--- config.mk ---
export PLATFORM = ihp-sg13g2
export DESIGN_NAME = round_robin_dispatcher_flat
export DESIGN_NICKNAME = d
export VERILOG_FILES = /design/src/rtl/round_robin_dispatcher_if.sv /design/src/rtl/round_robin_dispatcher.sv /design/src/flat_wrapper.sv
export SDC_FILE = /design/constraint.sdc
export NUM_CORES = 1
export LEC_CHECK = 0
export ABC_AREA = 0
export BUFFER_PORTS_ARGS = -buffer_cell sg13g2_buf_4
export CORE_MARGIN = 20
export CORE_UTILIZATION = 47
export DETAILED_ROUTE_END_ITERATION = 16
export PLACE_DENSITY = 0.8
export SYNTH_ARGS = -nofsm -noshare
export SYNTH_HDL_FRONTEND = slang
export SYNTH_SLANG_ARGS = --single-unit
--- constraint.sdc ---
create_clock -name clk_i -period 3.75 [get_ports clk_i]
set_input_delay 0.5625 -clock clk_i [delete_from_list [all_inputs] [get_ports clk_i]]
set_output_delay 0.5625 -clock clk_i [all_outputs]
set_load 0.005 [all_outputs]
--- src/rtl/round_robin_dispatcher_if.sv ---
// round_robin_dispatcher_if: input stream plus per-lane output bundle for round_robin_dispatcher
interface round_robin_dispatcher_if #(
  parameter int NUM_OUT    = 4,
  parameter int DATA_WIDTH = 64
);
  localparam int IW = $clog2(NUM_OUT);
  logic                  flush_i;
  logic [NUM_OUT-1:0]    enable_i;
  logic [DATA_WIDTH-1:0] data_i;
  logic                  valid_i;
  logic                  ready_o;
  logic [DATA_WIDTH-1:0] data_o;
  logic [NUM_OUT-1:0]    valid_o;
  logic [NUM_OUT-1:0]    ready_i;
  logic [IW-1:0]         index_o;
  modport slave (
    input  flush_i, enable_i, data_i, valid_i, ready_i,
    output ready_o, data_o, valid_o, index_o
  );
  modport master (
    output flush_i, enable_i, data_i, valid_i, ready_i,
    input  ready_o, data_o, valid_o, index_o
  );
endinterface

--- src/rtl/round_robin_dispatcher.sv ---
// round_robin_dispatcher: one-entry holding stage that hands each item to the next enabled lane in rotation
module round_robin_dispatcher #(
  parameter int NUM_OUT    = 4,
  parameter int DATA_WIDTH = 64
) (
  input  logic                    clk_i,
  input  logic                    arst_ni,
  round_robin_dispatcher_if.slave bus
);
  localparam int IW = $clog2(NUM_OUT);
  typedef enum logic {EMPTY, OFFER} state_e;
  state_e                r_state;
  state_e                w_state_nxt;
  logic [DATA_WIDTH-1:0] r_data;
  logic [IW-1:0]         r_target;
  logic [IW-1:0]         r_ptr;
  logic                  w_full;
  logic                  w_out_fire;
  logic                  w_in_ready;
  logic                  w_in_fire;
  logic [IW-1:0]         w_tgt_inc;
  logic [IW-1:0]         w_p_eff;
  logic [IW-1:0]         w_sel;
  // Scan downward so the last hit is the first enabled lane at or after p.
  function automatic logic [IW-1:0] sel(input logic [IW-1:0] p, input logic [NUM_OUT-1:0] en);
    logic [IW-1:0] r;
    logic [IW-1:0] c;
    int            i;
    r = p;
    for (int k = NUM_OUT - 1; k >= 0; k--) begin
      i = int'(p) + k;
      i = (i >= NUM_OUT) ? i - NUM_OUT : i;
      c = IW'(i);
      r = en[c] ? c : r;
    end
    return r;
  endfunction
  always_comb begin
    w_full      = (r_state == OFFER);
    w_out_fire  = w_full & bus.ready_i[r_target];
    w_in_ready  = (|bus.enable_i) & (~w_full | w_out_fire) & ~bus.flush_i;
    w_in_fire   = bus.valid_i & w_in_ready;
    w_tgt_inc   = (r_target == IW'(NUM_OUT - 1)) ? '0 : r_target + 1'b1;
    w_p_eff     = w_out_fire ? w_tgt_inc : r_ptr;
    w_sel       = sel(w_p_eff, bus.enable_i);
    w_state_nxt = bus.flush_i ? EMPTY : w_in_fire ? OFFER : w_out_fire ? EMPTY : r_state;
    bus.ready_o = w_in_ready;
    bus.valid_o = w_full ? (NUM_OUT'(1) << r_target) : '0;
    bus.data_o  = r_data;
    bus.index_o = r_target;
  end
  always_ff @(posedge clk_i or negedge arst_ni) begin
    if (!arst_ni) r_state <= EMPTY;
    else          r_state <= w_state_nxt;
  end
  always_ff @(posedge clk_i or negedge arst_ni) begin
    if (!arst_ni) begin
      r_data   <= '0;
      r_target <= '0;
      r_ptr    <= '0;
    end else begin
      if (w_out_fire) r_ptr <= w_tgt_inc;
      if (w_in_fire) begin
        r_data   <= bus.data_i;
        r_target <= w_sel;
      end
    end
  end
endmodule

--- src/flat_wrapper.sv ---
// flat-port wrapper written by rule: the top's interface ports become plain ports
module round_robin_dispatcher_flat 
#(
  parameter int NUM_OUT    = 4,
  parameter int DATA_WIDTH = 64
)
  (clk_i, arst_ni, bus_flush_i, bus_enable_i, bus_data_i, bus_valid_i, bus_ready_i, bus_ready_o, bus_data_o, bus_valid_o, bus_index_o);
  round_robin_dispatcher_if #(.NUM_OUT(NUM_OUT), .DATA_WIDTH(DATA_WIDTH)) bus_i ();
  input  logic clk_i;
  input  logic arst_ni;
  input wire logic [$bits(bus_i.flush_i)-1:0] bus_flush_i;
  input wire logic [$bits(bus_i.enable_i)-1:0] bus_enable_i;
  input wire logic [$bits(bus_i.data_i)-1:0] bus_data_i;
  input wire logic [$bits(bus_i.valid_i)-1:0] bus_valid_i;
  input wire logic [$bits(bus_i.ready_i)-1:0] bus_ready_i;
  output wire logic [$bits(bus_i.ready_o)-1:0] bus_ready_o;
  output wire logic [$bits(bus_i.data_o)-1:0] bus_data_o;
  output wire logic [$bits(bus_i.valid_o)-1:0] bus_valid_o;
  output wire logic [$bits(bus_i.index_o)-1:0] bus_index_o;
  assign bus_i.flush_i = bus_flush_i;
  assign bus_i.enable_i = bus_enable_i;
  assign bus_i.data_i = bus_data_i;
  assign bus_i.valid_i = bus_valid_i;
  assign bus_i.ready_i = bus_ready_i;
  assign bus_ready_o = bus_i.ready_o;
  assign bus_data_o = bus_i.data_o;
  assign bus_valid_o = bus_i.valid_o;
  assign bus_index_o = bus_i.index_o;
  round_robin_dispatcher #(.NUM_OUT(NUM_OUT), .DATA_WIDTH(DATA_WIDTH)) u_core (.clk_i(clk_i), .arst_ni(arst_ni), .bus(bus_i));
endmodule
### Word level (Yosys, flattened, before mapping)

Cells that the tools add are included.

* bitwise gates (word level): 7
* $lt $le $gt $ge: 9
* shift-type cells: 1
* reduce and logical (&&, ||, !) cells: 2
* mux-type cells: 24
* equal/unequal tests: 1
* add/sub/neg operators: 8

Operator list (count)
* $mux 2: 10
* $lt 2x3->1 const B: 5
* $bmux 1 s2: 5
* $ge 3x3->1 const B: 3
* $mux 1: 8
* $sub 2x1->2 const B: 4
* $add 2x2->3 const B: 2
* $and 1x1->1: 4
* $mux 4: 1
* $reduce_or 4->1: 1
* $shl 1x2->4 const A: 1
* $add 2x1->3 const B: 1
* $ge 2x3->1 const B: 1
* $reduce_bool 3->1: 1
* $add 2x1->2 const B: 1
* $eq 2x2->1 const B: 1
* $not 1->1: 2
* $or 1x1->1: 1

* register bits after elaboration: 69
* input port bits: 76
* output and inout port bits: 71

### Depth between registers and ports, before layout

Gate-level depths: netlist of run 1.

* depth in word-level cells: 13
* depth in mapped cells: 10
* depth with buffers taken out: 6

### Worst setup path after synthesis of run 1

No wires, ideal clock.

* path kind: input-to-output
* start: in bus_ready_i[3]
* end: out bus_ready_o
* data required time: 3188 ps
* data arrival time: 925 ps
* stages on the path: 3
* path slack: 2262 ps
* path buffers: 0
* cells stage by stage: mux4_1 nand2b_1 and2_2

* word-level cells in the longest chain between the ends: 6

RTL lines
* from (decl): RTL line flat_wrapper.sv:15 `input wire logic [$bits(bus_i.ready_i)-1:0] bus_ready_i;`
* $bmux 1 s2: RTL line round_robin_dispatcher.sv:40 `w_out_fire = w_full & bus.ready_i[r_target];`
* $mux 1 (implied by the code): RTL line round_robin_dispatcher.sv:40
* $and 1x1->1: RTL line round_robin_dispatcher.sv:40
* $or 1x1->1: RTL line round_robin_dispatcher.sv:41 `w_in_ready = (|bus.enable_i) & (~w_full | w_out_fire) & ~bus.flush_i;`
* $and 1x1->1 (2 in a row): RTL line round_robin_dispatcher.sv:41
* to (decl): RTL line flat_wrapper.sv:16 `output wire logic [$bits(bus_i.ready_o)-1:0] bus_ready_o;`

Every way passes these cells. The select of a mux whose other input is x is not followed.

### Worst setup path in the final report of run 1

* start: reg u_core.r_target[0], in the netlist u_core.bus.index_o[0]
* end: reg u_core.r_data[43], in the netlist u_core.bus.data_o[43]

* word-level cells in the longest chain between the ends: 7

RTL lines
* from (decl): RTL line round_robin_dispatcher.sv:15 `logic [IW-1:0] r_target;`
* from (signal assigned): RTL line round_robin_dispatcher.sv:65 `r_target <= w_sel;`
* $bmux 1 s2: RTL line round_robin_dispatcher.sv:40
* $mux 1 (implied by the code): RTL line round_robin_dispatcher.sv:40
* $and 1x1->1: RTL line round_robin_dispatcher.sv:40
* $or 1x1->1: RTL line round_robin_dispatcher.sv:41
* $and 1x1->1 (2 in a row): RTL line round_robin_dispatcher.sv:41
* $and 1x1->1: RTL line round_robin_dispatcher.sv:42 `w_in_fire = bus.valid_i & w_in_ready;`
* to (signal assigned): RTL line round_robin_dispatcher.sv:64 `r_data <= bus.data_i;`
* to (decl): RTL line round_robin_dispatcher.sv:14 `logic [DATA_WIDTH-1:0] r_data;`

Every way passes these cells. The select of a mux whose other input is x is not followed.
A chain may end at the register's enable or synchronous reset.

==> results of run 1 <==
## registers in the layout, indices dropped and copies added (netlist names)
| register | flops |
|---|---|
| u_core.bus.data_o | 64 |
| u_core.bus.index_o | 2 |
| u_core.r_ptr | 2 |
| u_core.r_state | 1 |
## routing by layer
metal / up-vias / track usage (%)
Metal4: 2 / 0
Metal1: 1153 / -
Metal5: - / 0
Metal3: 21 / 14.3
Metal2: 1006 / 18.8
## per-stage QoR
stage | hold slack [ns] | utilization, %
floorplan | 0.307 | -
global route | 0.330 | 72.2
detailed placement | 0.312 | 68.1
finish | 0.319 | 72.2
global placement | 0.311 | 68.1
CTS | 0.323 | 72.2
## worst max path at each step
stage	from	to	slack, ns
3_3_place_gp	bus_ready_i[2]	u_core.bus.data_o[19]$_DFFE_PN0P_	1.74
4_1_cts	u_core.bus.index_o[0]$_DFFE_PN0P_	u_core.bus.data_o[37]$_DFFE_PN0P_	1.94
6_report	u_core.bus.index_o[0]$_DFFE_PN0P_	u_core.bus.data_o[43]$_DFFE_PN0P_	1.94
2_1_floorplan	bus_ready_i[3]	bus_ready_o	2.26
3_5_place_dp	bus_ready_i[2]	u_core.bus.data_o[43]$_DFFE_PN0P_	1.67
5_1_grt	u_core.bus.index_o[0]$_DFFE_PN0P_	u_core.bus.data_o[14]$_DFFE_PN0P_	1.80
## power by group
| group | internal, µW | switching, µW | total (µW) |
|---|---|---|---|
| clock network | 330 | 203 | 533 |
| logic | 389 | 196 | 586 |
| registers | 1260 | 91.0 | 1350 |
## worst register-to-register path, delay by kind of cell (launching register included)
kind,cells,stage delay (ns)
DFF,1,0.28
and+or+nand+nor,3,0.28
muxes,2,0.49
buffers and inverters,3,0.66
## cell families (layout without fill, tap and decap cells)
| family | Yosys count | count (layout) | share of synthesized area [%] |
|---|---|---|---|
| mux | 69 | 69 | 23.2 |
| flops | 69 | 69 | 61.5 |
| xor+xnor | 1 | 1 | 0.264 |
| compound gates | 16 | 16 | 3.03 |
| buf+inv | 18 | 203 | 6.17 |
| simple gates | 35 | 35 | 5.87 |
## placed cells by master (no fill, tap or decap)
master | netlist | routed
buf_8 | 6 | 16
buf_1 | 0 | 22
nand2b_1 | 3 | 3
a21oi_1 | 3 | 3
dfrbpq_1 | 69 | 69
mux2_2 | 1 | 1
nand2_1 | 7 | 7
or2_1 | 1 | 1
nand3b_1 | 2 | 2
mux2_1 | 67 | 67
nor2_1 | 5 | 5
nand2_2 | 1 | 1
nor2b_2 | 1 | 1
a221oi_1 | 2 | 2
and2_2 | 1 | 1
and2_1 | 4 | 4
o21ai_1 | 7 | 7
a21o_1 | 2 | 2
nor2b_1 | 2 | 2
mux4_1 | 1 | 1
nand3_1 | 2 | 2
nand4_1 | 3 | 3
inv_1 | 7 | 18
xor2_1 | 1 | 1
a22oi_1 | 2 | 2
nor4_1 | 1 | 1
buf_4 | 1 | 147
and4_1 | 1 | 1
nor3_1 | 1 | 1
## area by class of cell
cell class / count / area [µm²]
repair buffers: 168 / 2280
inverters: 7 / 38.1
multi-input cells: 121 / 1780
clock inverters: 11 / 59.9
fillers: 440 / 3050
flip-flops and latches: 69 / 3380
clock buffers: 17 / 392
==> reports/qor.csv, run 1 <==
stage,metric,value,unit
status,status,"finished, violations left",
status,violations,max-fanout violations,
routing,drt-metal2-wl,6.31,mm
clock_tree,clkSinkCount,69,
routing,drc_errors,0,
clock_tree,cts_setup_buffers,0,
min_path,hold_path_end,u_core.bus.data_o[9]$_DFFE_PN0P_,
routing,vias,2182,
grt,antenna_found_initial,0,
sta,worst_clock_skew,0.00351,ns
worst_setup_path,cpMaxStageDelayCell,dfrbpq_1,
min_path,hold_path.class,reg -> reg,
floorplanning,core-area,11000,µm²
sta,grt_setup_unrepaired,no,
grt,grt_pass1_wl,18.9,mm
clock_tree,clk_latency,0.33,ns
synth,synth_ff_type,dfrbpq_1,
power,p_total,2470,µW
synth,synth_top_cells_by_area,"dfrbpq_1 (61%), mux2_1 (22%), buf_8 (2.6%)",
sta,fmax,551,MHz
synth,yosysSeqAreaShare,61.5,%
worst_setup_path,r2r_cells,8,
routing,wl_per_cell,32.8,µm
power,ir_worst_vdd,0.00339,V
sta,max_slew_margin,88.4,%
final_layout,stdcell_count,393,
synth,synth_nets,284,
synth,synth_top_area_share,61.5,%
clock_tree,hold_buffers,0,
final_layout,n_antenna_cell,0,
synth,synth_area,5500,µm²
sta,fin_ws,1.94,ns
synth,yosysWarnings,1,
routing,routed_wl,12.9,mm
final_layout,final_net_count,460,
clock_tree,cts_max_path_buffers,2,
synth,yosysMostFrequentCell,dfrbpq_1,
sta,drv_fanout,1,
worst_setup_path,cp_num_buf_inv,3,
floorplanning,tap_cells,0,
routing,wl_metal4,81,µm
job,maxCapViolations,0,
final_layout,final_cell_area,7930,µm²
floorplanning,row_count,27,
power,p_leak,0.275,µW
final_layout,drive_gt1_share,42.5,%
floorplanning,die_area,21900,µm²
min_path,holdPathStages,1,
routing,viasPerCell,5.55,
routing,antenna_left,0,
worst_setup_path,reg2reg_from,u_core.bus.index_o[0]$_DFFE_PN0P_,
final_layout,area.growth.synth_to_final,44.2,%
worst_setup_path,path_class,reg -> reg,
floorplanning,initial_core_util,50.1,%
worst_setup_path,critPathLaunchType,flip-flop,
placed_design,place_inst,365,
synth,yosys_register_bits,69,
synth,synth.avg_cell_area,26.4,µm²
placed_design,gp_congestion,0.588,
worst_setup_path,path_max_fanout,8,
sta,hold_viol,0,
sta,setup_viol,0,
worst_setup_path,crit_top_cell,buf_1,
sta,drv_slew,0,
grt,grt_pass1_vias,2461,
clock_tree,clockRootBuffer,buf_4,
sta,worst_slew_pin_slew,0.291,ns
routing,wl_metal3,6.49,mm
routing,top_layer,Metal5,
routing,first_pass_iters,4,
grt,grt_usage,8.15,%
worst_setup_path,crit_cells,8,
clock_tree,tritoncts,built,
sta,tns,0,ns
grt,grt-ovfl-total,0,
floorplanning,dieHeight,148,µm
sta,post-route-min-period,1.81,ns
power,power_density,311,nW/µm²
synth,synth_cells,208,
routing,drt_iter0_drc,103,
worst_setup_path,regToRegSetupSlack,1.94,ns
floorplanning,die_w,148,µm
worst_setup_path,cp_top_family,buffers and inverters,
clock_tree,cts_resized,0,
min_path,worstHoldStart,u_core.bus.data_o[9]$_DFFE_PN0P_,
sta,fin_crit_sh,48.4,%
worst_setup_path,cp.arrival,2.03,ns
synth,ys_types,30,
clock_tree,cts_made_buffers,17,
placed_design,post-place-ws,1.67,ns
synth,yosysTopAreaCell,dfrbpq_1,
placed_design,dpl_cell_area,7480,µm²
worst_setup_path,cp_slowest_stage_delay,0.28,ns
worst_setup_path,end_kind,flip-flop,
placed_design,dp_hpwl,10.7,mm
clock_tree,htreeDepth,4,
synth,yosys-top-cells-count,"dfrbpq_1 (69), mux2_1 (67), inv_1 (7), nand2_1 (7), o21ai_1 (7)",
worst_setup_path,worstPathCellList,"mux4_1, nand2b_1, and2_2, nand2_2, buf_1, buf_1, buf_1, mux2_1",
clock_tree,path_clk_slew,0.03,ns
floorplanning,io_pins,147,
worst_setup_path,rr_endpoint,u_core.bus.data_o[43]$_DFFE_PN0P_,
placed_design,port_buffers,146,
worst_setup_path,crit_required,3.96,ns
grt,grt_start_max_net_pins,17,
No activity file was read; power rests on OpenSTA's default activity.
==> run 2, diff against run 1 <==
Clock period 3.75 ns to 1.75 ns, I/O delays scaled along.
==> reports/qor.csv, run 2 (synthesized netlist as in run 1, its figures left out) <==
stage,metric,value,unit,change
status,status,"finished, violations left",,
status,violations,max-fanout violations,,
floorplanning,die_area,21900,µm²,unchanged
power,ir_worst_vdd,0.0205,V,+500%
final_layout,n_antenna_cell,0,,unchanged
power,p_leak,0.266,µW,-3.3%
routing,antenna_left,0,,unchanged
sta,fmax,662,MHz,+20%
power,power_density,661,nW/µm²,+110%
sta,grt_setup_unrepaired,no,,
floorplanning,core-area,11000,µm²,unchanged
routing,drc_errors,0,,unchanged
final_layout,final_net_count,466,,+1.3%
routing,vias,2201,,+0.87%
final_layout,final_cell_area,8000,µm²,+0.96%
clock_tree,cts_made_buffers,17,,unchanged
worst_setup_path,cp.arrival,1.72,ns,-0.31 ns
clock_tree,cts_setup_buffers,0,,unchanged
clock_tree,clockRootBuffer,buf_4,,
clock_tree,hold_buffers,0,,unchanged
grt,grt-ovfl-total,0,,unchanged
min_path,hold_path.class,in -> reg,,
routing,drt_iter0_drc,140,,+36%
sta,hold_viol,0,,unchanged
final_layout,final_cell_mix,"buf_4 (147), dfrbpq_1 (69), mux2_1 (67)",,
clock_tree,clkSinkCount,69,,unchanged
final_layout,largest_reg_flops,64,,unchanged
routing,wl_per_cell,31.8,µm,-3.0%
clock_tree,cts_max_path_buffers,2,,unchanged
floorplanning,io_pins,147,,unchanged
sta,worst_clock_skew,0.00428,ns,+0.000771 ns
job,maxCapViolations,0,,unchanged
placed_design,gp_congestion,0.578,,-1.7%
sta,max_slew_margin,90.9,%,+2.5 points
final_layout,area.growth.synth_to_final,45.6,%,
clock_tree,htreeDepth,4,,unchanged
floorplanning,die_w,148,µm,unchanged
clock_tree,path_clk_slew,0.03,ns,about the same
sta,post-route-min-period,1.51,ns,-0.305 ns
placed_design,port_buffers,146,,unchanged
worst_setup_path,path_max_fanout,8,,unchanged
grt,antenna_found_initial,0,,unchanged
worst_setup_path,end_kind,flip-flop,,
floorplanning,initial_core_util,50.1,%,unchanged
clock_tree,cts_resized,0,,unchanged
worst_setup_path,crit_required,1.96,ns,-2.00 ns
sta,drv_slew,0,,unchanged
worst_setup_path,path_class,reg -> reg,,
final_layout,final_common_cell,buf_4,,
clock_tree,clk_latency,0.33,ns,about the same
final_layout,drive_gt1_share,42.4,%,-0.14 points
floorplanning,tap_cells,0,,unchanged
routing,viasPerCell,5.52,,-0.65%
routing,first_pass_iters,4,,unchanged
grt,grt_start_max_net_pins,17,,unchanged
routing,routed_wl,12.7,mm,-1.6%
worst_setup_path,critPathLaunchType,flip-flop,,
placed_design,dp_hpwl,10.5,mm,-2.4%
sta,drv_fanout,1,,unchanged
grt,grt_pass1_vias,2436,,-1.0%
floorplanning,dieHeight,148,µm,unchanged
sta,setup_viol,0,,unchanged
grt,grt_pass1_wl,18.6,mm,-1.7%
sta,tns,0,ns,unchanged
clock_tree,tritoncts,built,,
grt,grt_usage,8.03,%,-0.12 points
floorplanning,row_count,27,,unchanged
placed_design,dpl_cell_area,7550,µm²,+1.0%
sta,fin_crit_sh,86.3,%,+38 points
sta,worst_slew_pin_slew,0.229,ns,-0.0617 ns
[run 2: cell types whose count changed in the layout (fill, tap and decap cells not counted), sizes merged]
cell | before | now
buf | 185 | 191
[run 2: where the power goes]
part | internal, µW | switching, µW | total (µW)
sequential | 2700 | 192 | 2890
clock | 706 | 433 | 1140
combinational | 845 | 419 | 1260
total | 4250 | 1040 | 5290
[run 2: layer usage]
metal   share of wire [%]  vias to the layer above  wire (µm)  track usage, %
Metal1                  -                     1178          -               -
Metal2                 49                     1000       6180            18.5
Metal3                 51                       23       6430            14.1
Metal4               0.58                        0         73               0
Metal5                  0                        -          0               0
[run 2: layout make-up]
cell class,instances,area (µm²)
sequential,69,3380
fill,457,2970
timing repair buffer,174,2360
multi-input combinational,121,1780
clock buffer,17,392
clock inverter,11,59.9
inverter,7,38.1
[run 2: worst paths after layout]
check	end	cells past startpoint	from	slack (ns)
min	u_core.r_state$_DFFE_PN0P_	2	bus_flush_i	0.09
min reg2reg	u_core.bus.data_o[31]$_DFFE_PN0P_	1	u_core.bus.data_o[31]$_DFFE_PN0P_	0.32
min in group asynchronous	u_core.bus.data_o[23]$_DFFE_PN0P_	1	arst_ni	0.13
max	u_core.bus.data_o[43]$_DFFE_PN0P_	7	u_core.bus.index_o[0]$_DFFE_PN0P_	0.24
max reg2reg	u_core.bus.data_o[43]$_DFFE_PN0P_	7	u_core.bus.index_o[0]$_DFFE_PN0P_	0.24
max in group asynchronous	u_core.bus.data_o[31]$_DFFE_PN0P_	3	arst_ni	1.09
[run 2: metrics by stage]
step	std cells	hold slack (ns)	util, %	total power (µW)	worst slack [ns]
5_1_grt	399	0.0818	72.9	5510	0.111
2_1_floorplan	208	0.307	-	3450	0.496
6_report	399	0.0950	72.9	5290	0.240
3_3_place_gp	371	0.311	68.8	4160	0.299
3_5_place_dp	371	0.313	68.8	4180	0.233
4_1_cts	399	0.0897	72.9	5340	0.235
[run 2: worst max-delay path: stages (launching register included)]
cell and delay (ns):
dfrbpq_1 0.25, mux4_1 0.26, nand2b_1 0.10, and2_2 0.11
nand2_2 0.09, buf_1 0.13, buf_1 0.23, mux2_1 0.22
==> run 3, diff against run 2 <==
Clock period 1.75 ns to 1.5 ns, I/O delays scaled along.
==> reports/qor.csv, run 3 (synthesized netlist as in run 1, its figures left out) <==
stage,metric,value,unit,change
floorplanning,initial_core_util,50.1,%,unchanged
grt,grt_pass1_vias,2414,,-0.90%
grt,antenna_found_initial,0,,unchanged
worst_setup_path,path_max_fanout,8,,unchanged
job,maxCapViolations,0,,unchanged
placed_design,dp_hpwl,10.7,mm,+1.9%
final_layout,final_cell_mix,"buf_4 (147), dfrbpq_1 (69), mux2_1 (67)",,
clock_tree,cts_setup_buffers,0,,unchanged
grt,grt_usage,8.18,%,+0.14 points
worst_setup_path,reg2reg_from,u_core.bus.index_o[0]$_DFFE_PN0P_,,
floorplanning,io_pins,147,,unchanged
routing,antenna_left,0,,unchanged
worst_setup_path,crit_required,1.71,ns,-0.25 ns
routing,routed_wl,12.9,mm,+1.4%
floorplanning,dieHeight,148,µm,unchanged
routing,drt-metal2-wl,6.17,mm,-0.23%
final_layout,largest_reg_flops,64,,unchanged
sta,post-route-min-period,1.41,ns,-0.0985 ns
placed_design,dpl_cell_area,7560,µm²,+0.14%
clock_tree,clk_latency,0.33,ns,about the same
sta,worst_slew_pin_slew,0.243,ns,+0.0144 ns
placed_design,post-place-ws,0.0945,ns,-0.138 ns
sta,worst_clock_skew,0.00430,ns,+0.0000203 ns
floorplanning,row_count,27,,unchanged
routing,wl_metal4,176,µm,+140%
power,ir_worst_vdd,0.00584,V,-72%
final_layout,n_antenna_cell,0,,unchanged
sta,grt_setup_unrepaired,no,,
floorplanning,die_w,148,µm,unchanged
worst_setup_path,end_kind,flip-flop,,
worst_setup_path,r2r_cells,7,,unchanged
sta,fmax,709,MHz,+7.0%
min_path,hold_path.class,in -> reg,,
final_layout,utilization,73.0,%,+0.099 points
worst_setup_path,critPathLaunchType,flip-flop,,
sta,fin_ws,0.0887,ns,-0.152 ns
sta,setup_viol,0,,unchanged
worst_setup_path,cp.arrival,1.62,ns,-0.10 ns
power,p_total,6190,µW,+17%
final_layout,final_net_count,466,,unchanged
routing,top_layer,Metal4,,
sta,drv_fanout,1,,unchanged
min_path,worstHoldStart,bus_flush_i,,
final_layout,n_fill_cell,465,,+1.8%
routing,wl_metal3,6.52,mm,+1.4%
grt,grt-ovfl-total,0,,unchanged
worst_setup_path,path_class,reg -> reg,,
power,power_density,772,nW/µm²,+17%
final_layout,final_cell_area,8010,µm²,+0.14%
clock_tree,clkSinkCount,69,,unchanged
sta,tns,0,ns,unchanged
final_layout,multi_input_area,1780,µm²,unchanged
routing,viasPerCell,5.54,,+0.36%
clock_tree,hold_buffers,0,,unchanged
floorplanning,tap_cells,0,,unchanged
clock_tree,cts_resized,0,,unchanged
placed_design,port_buffers,146,,unchanged
status,violations,max-fanout violations,,
routing,drc_errors,0,,unchanged
sta,max_slew_margin,90.3,%,-0.57 points
clock_tree,cts_max_path_buffers,2,,unchanged
placed_design,gp_congestion,0.585,,+1.1%
sta,hold_viol,0,,unchanged
clock_tree,cts_made_buffers,17,,unchanged
clock_tree,clockRootBuffer,buf_4,,
final_layout,drive_gt1_share,43.9,%,+1.5 points
clock_tree,tritoncts,built,,
floorplanning,die_area,21900,µm²,unchanged
clock_tree,path_clk_slew,0.03,ns,about the same
floorplanning,core-area,11000,µm²,unchanged
sta,drv_slew,0,,unchanged
routing,drt_iter0_drc,124,,-11%
routing,wl_per_cell,32.2,µm,+1.4%
min_path,holdPathStages,2,,unchanged
routing,first_pass_iters,4,,unchanged
power,p_leak,0.264,µW,-0.60%
final_layout,area.growth.synth_to_final,45.8,%,
grt,grt_pass1_wl,18.8,mm,+1.3%
grt,grt_start_max_net_pins,17,,unchanged
final_layout,register_area,3380,µm²,unchanged
final_layout,final_common_cell,buf_4,,
worst_setup_path,worstSetupStartpoint,u_core.bus.index_o[0]$_DFFE_PN0P_,,
clock_tree,htreeDepth,4,,unchanged
status,status,"finished, violations left",,
routing,vias,2209,,+0.36%
sta,fin_crit_sh,94.1,%,+7.8 points
==> run 3: cell count changes in the layout (fill, tap and decap cells not counted) <==
| cell | delta |
|---|---|
| buf_1 | -6 |
| buf_2 | +6 |
==> run 3: worst paths after layout <==
path	endpoint	slack, ns
setup reg to reg	u_core.bus.data_o[39]$_DFFE_PN0P_	0.09
hold reg to reg	u_core.bus.data_o[4]$_DFFE_PN0P_	0.32
setup / recovery	u_core.bus.data_o[39]$_DFFE_PN0P_	0.09
min in group asynchronous	u_core.bus.data_o[22]$_DFFE_PN0P_	0.11
hold / removal	u_core.r_state$_DFFE_PN0P_	0.06
max in group asynchronous	u_core.bus.data_o[8]$_DFFE_PN0P_	0.93
==> run 3: cell type report <==
class | instances | area share (%)
flip-flops and latches | 69 | 42.2
repair buffers | 174 | 29.5
inverters | 7 | 0.475
clock inverters | 11 | 0.747
clock buffers | 17 | 4.89
multi-input cells | 121 | 22.2
==> run 3: stage by stage <==
step	cells	hold WS [ns]
floorplan	208	0.306
global placement	371	0.311
detailed placement	371	0.312
CTS	399	0.0485
global route	399	0.0343
finish	399	0.0574
==> run 3: power by group <==
| part | total [µW] | switching, µW | internal, µW |
|---|---|---|---|
| clock network | 1340 | 519 | 824 |
| logic | 1480 | 484 | 991 |
| registers | 3370 | 223 | 3150 |
==> run 3: critical path, stage by stage, from the launching register on <==
cell      delay, ns
dfrbpq_1       0.25
mux4_1         0.25
nand2b_1       0.10
and2_2         0.11
nand2_2        0.08
buf_8          0.10
buf_1          0.19
mux2_1         0.21
==> run 3: routing by layer <==
metal / vias up / track usage, %
Metal1: 1165 / -
Metal2: 1008 / 18.7
Metal3: 36 / 14.5
Metal4: 0 / 0
Metal5: - / 0
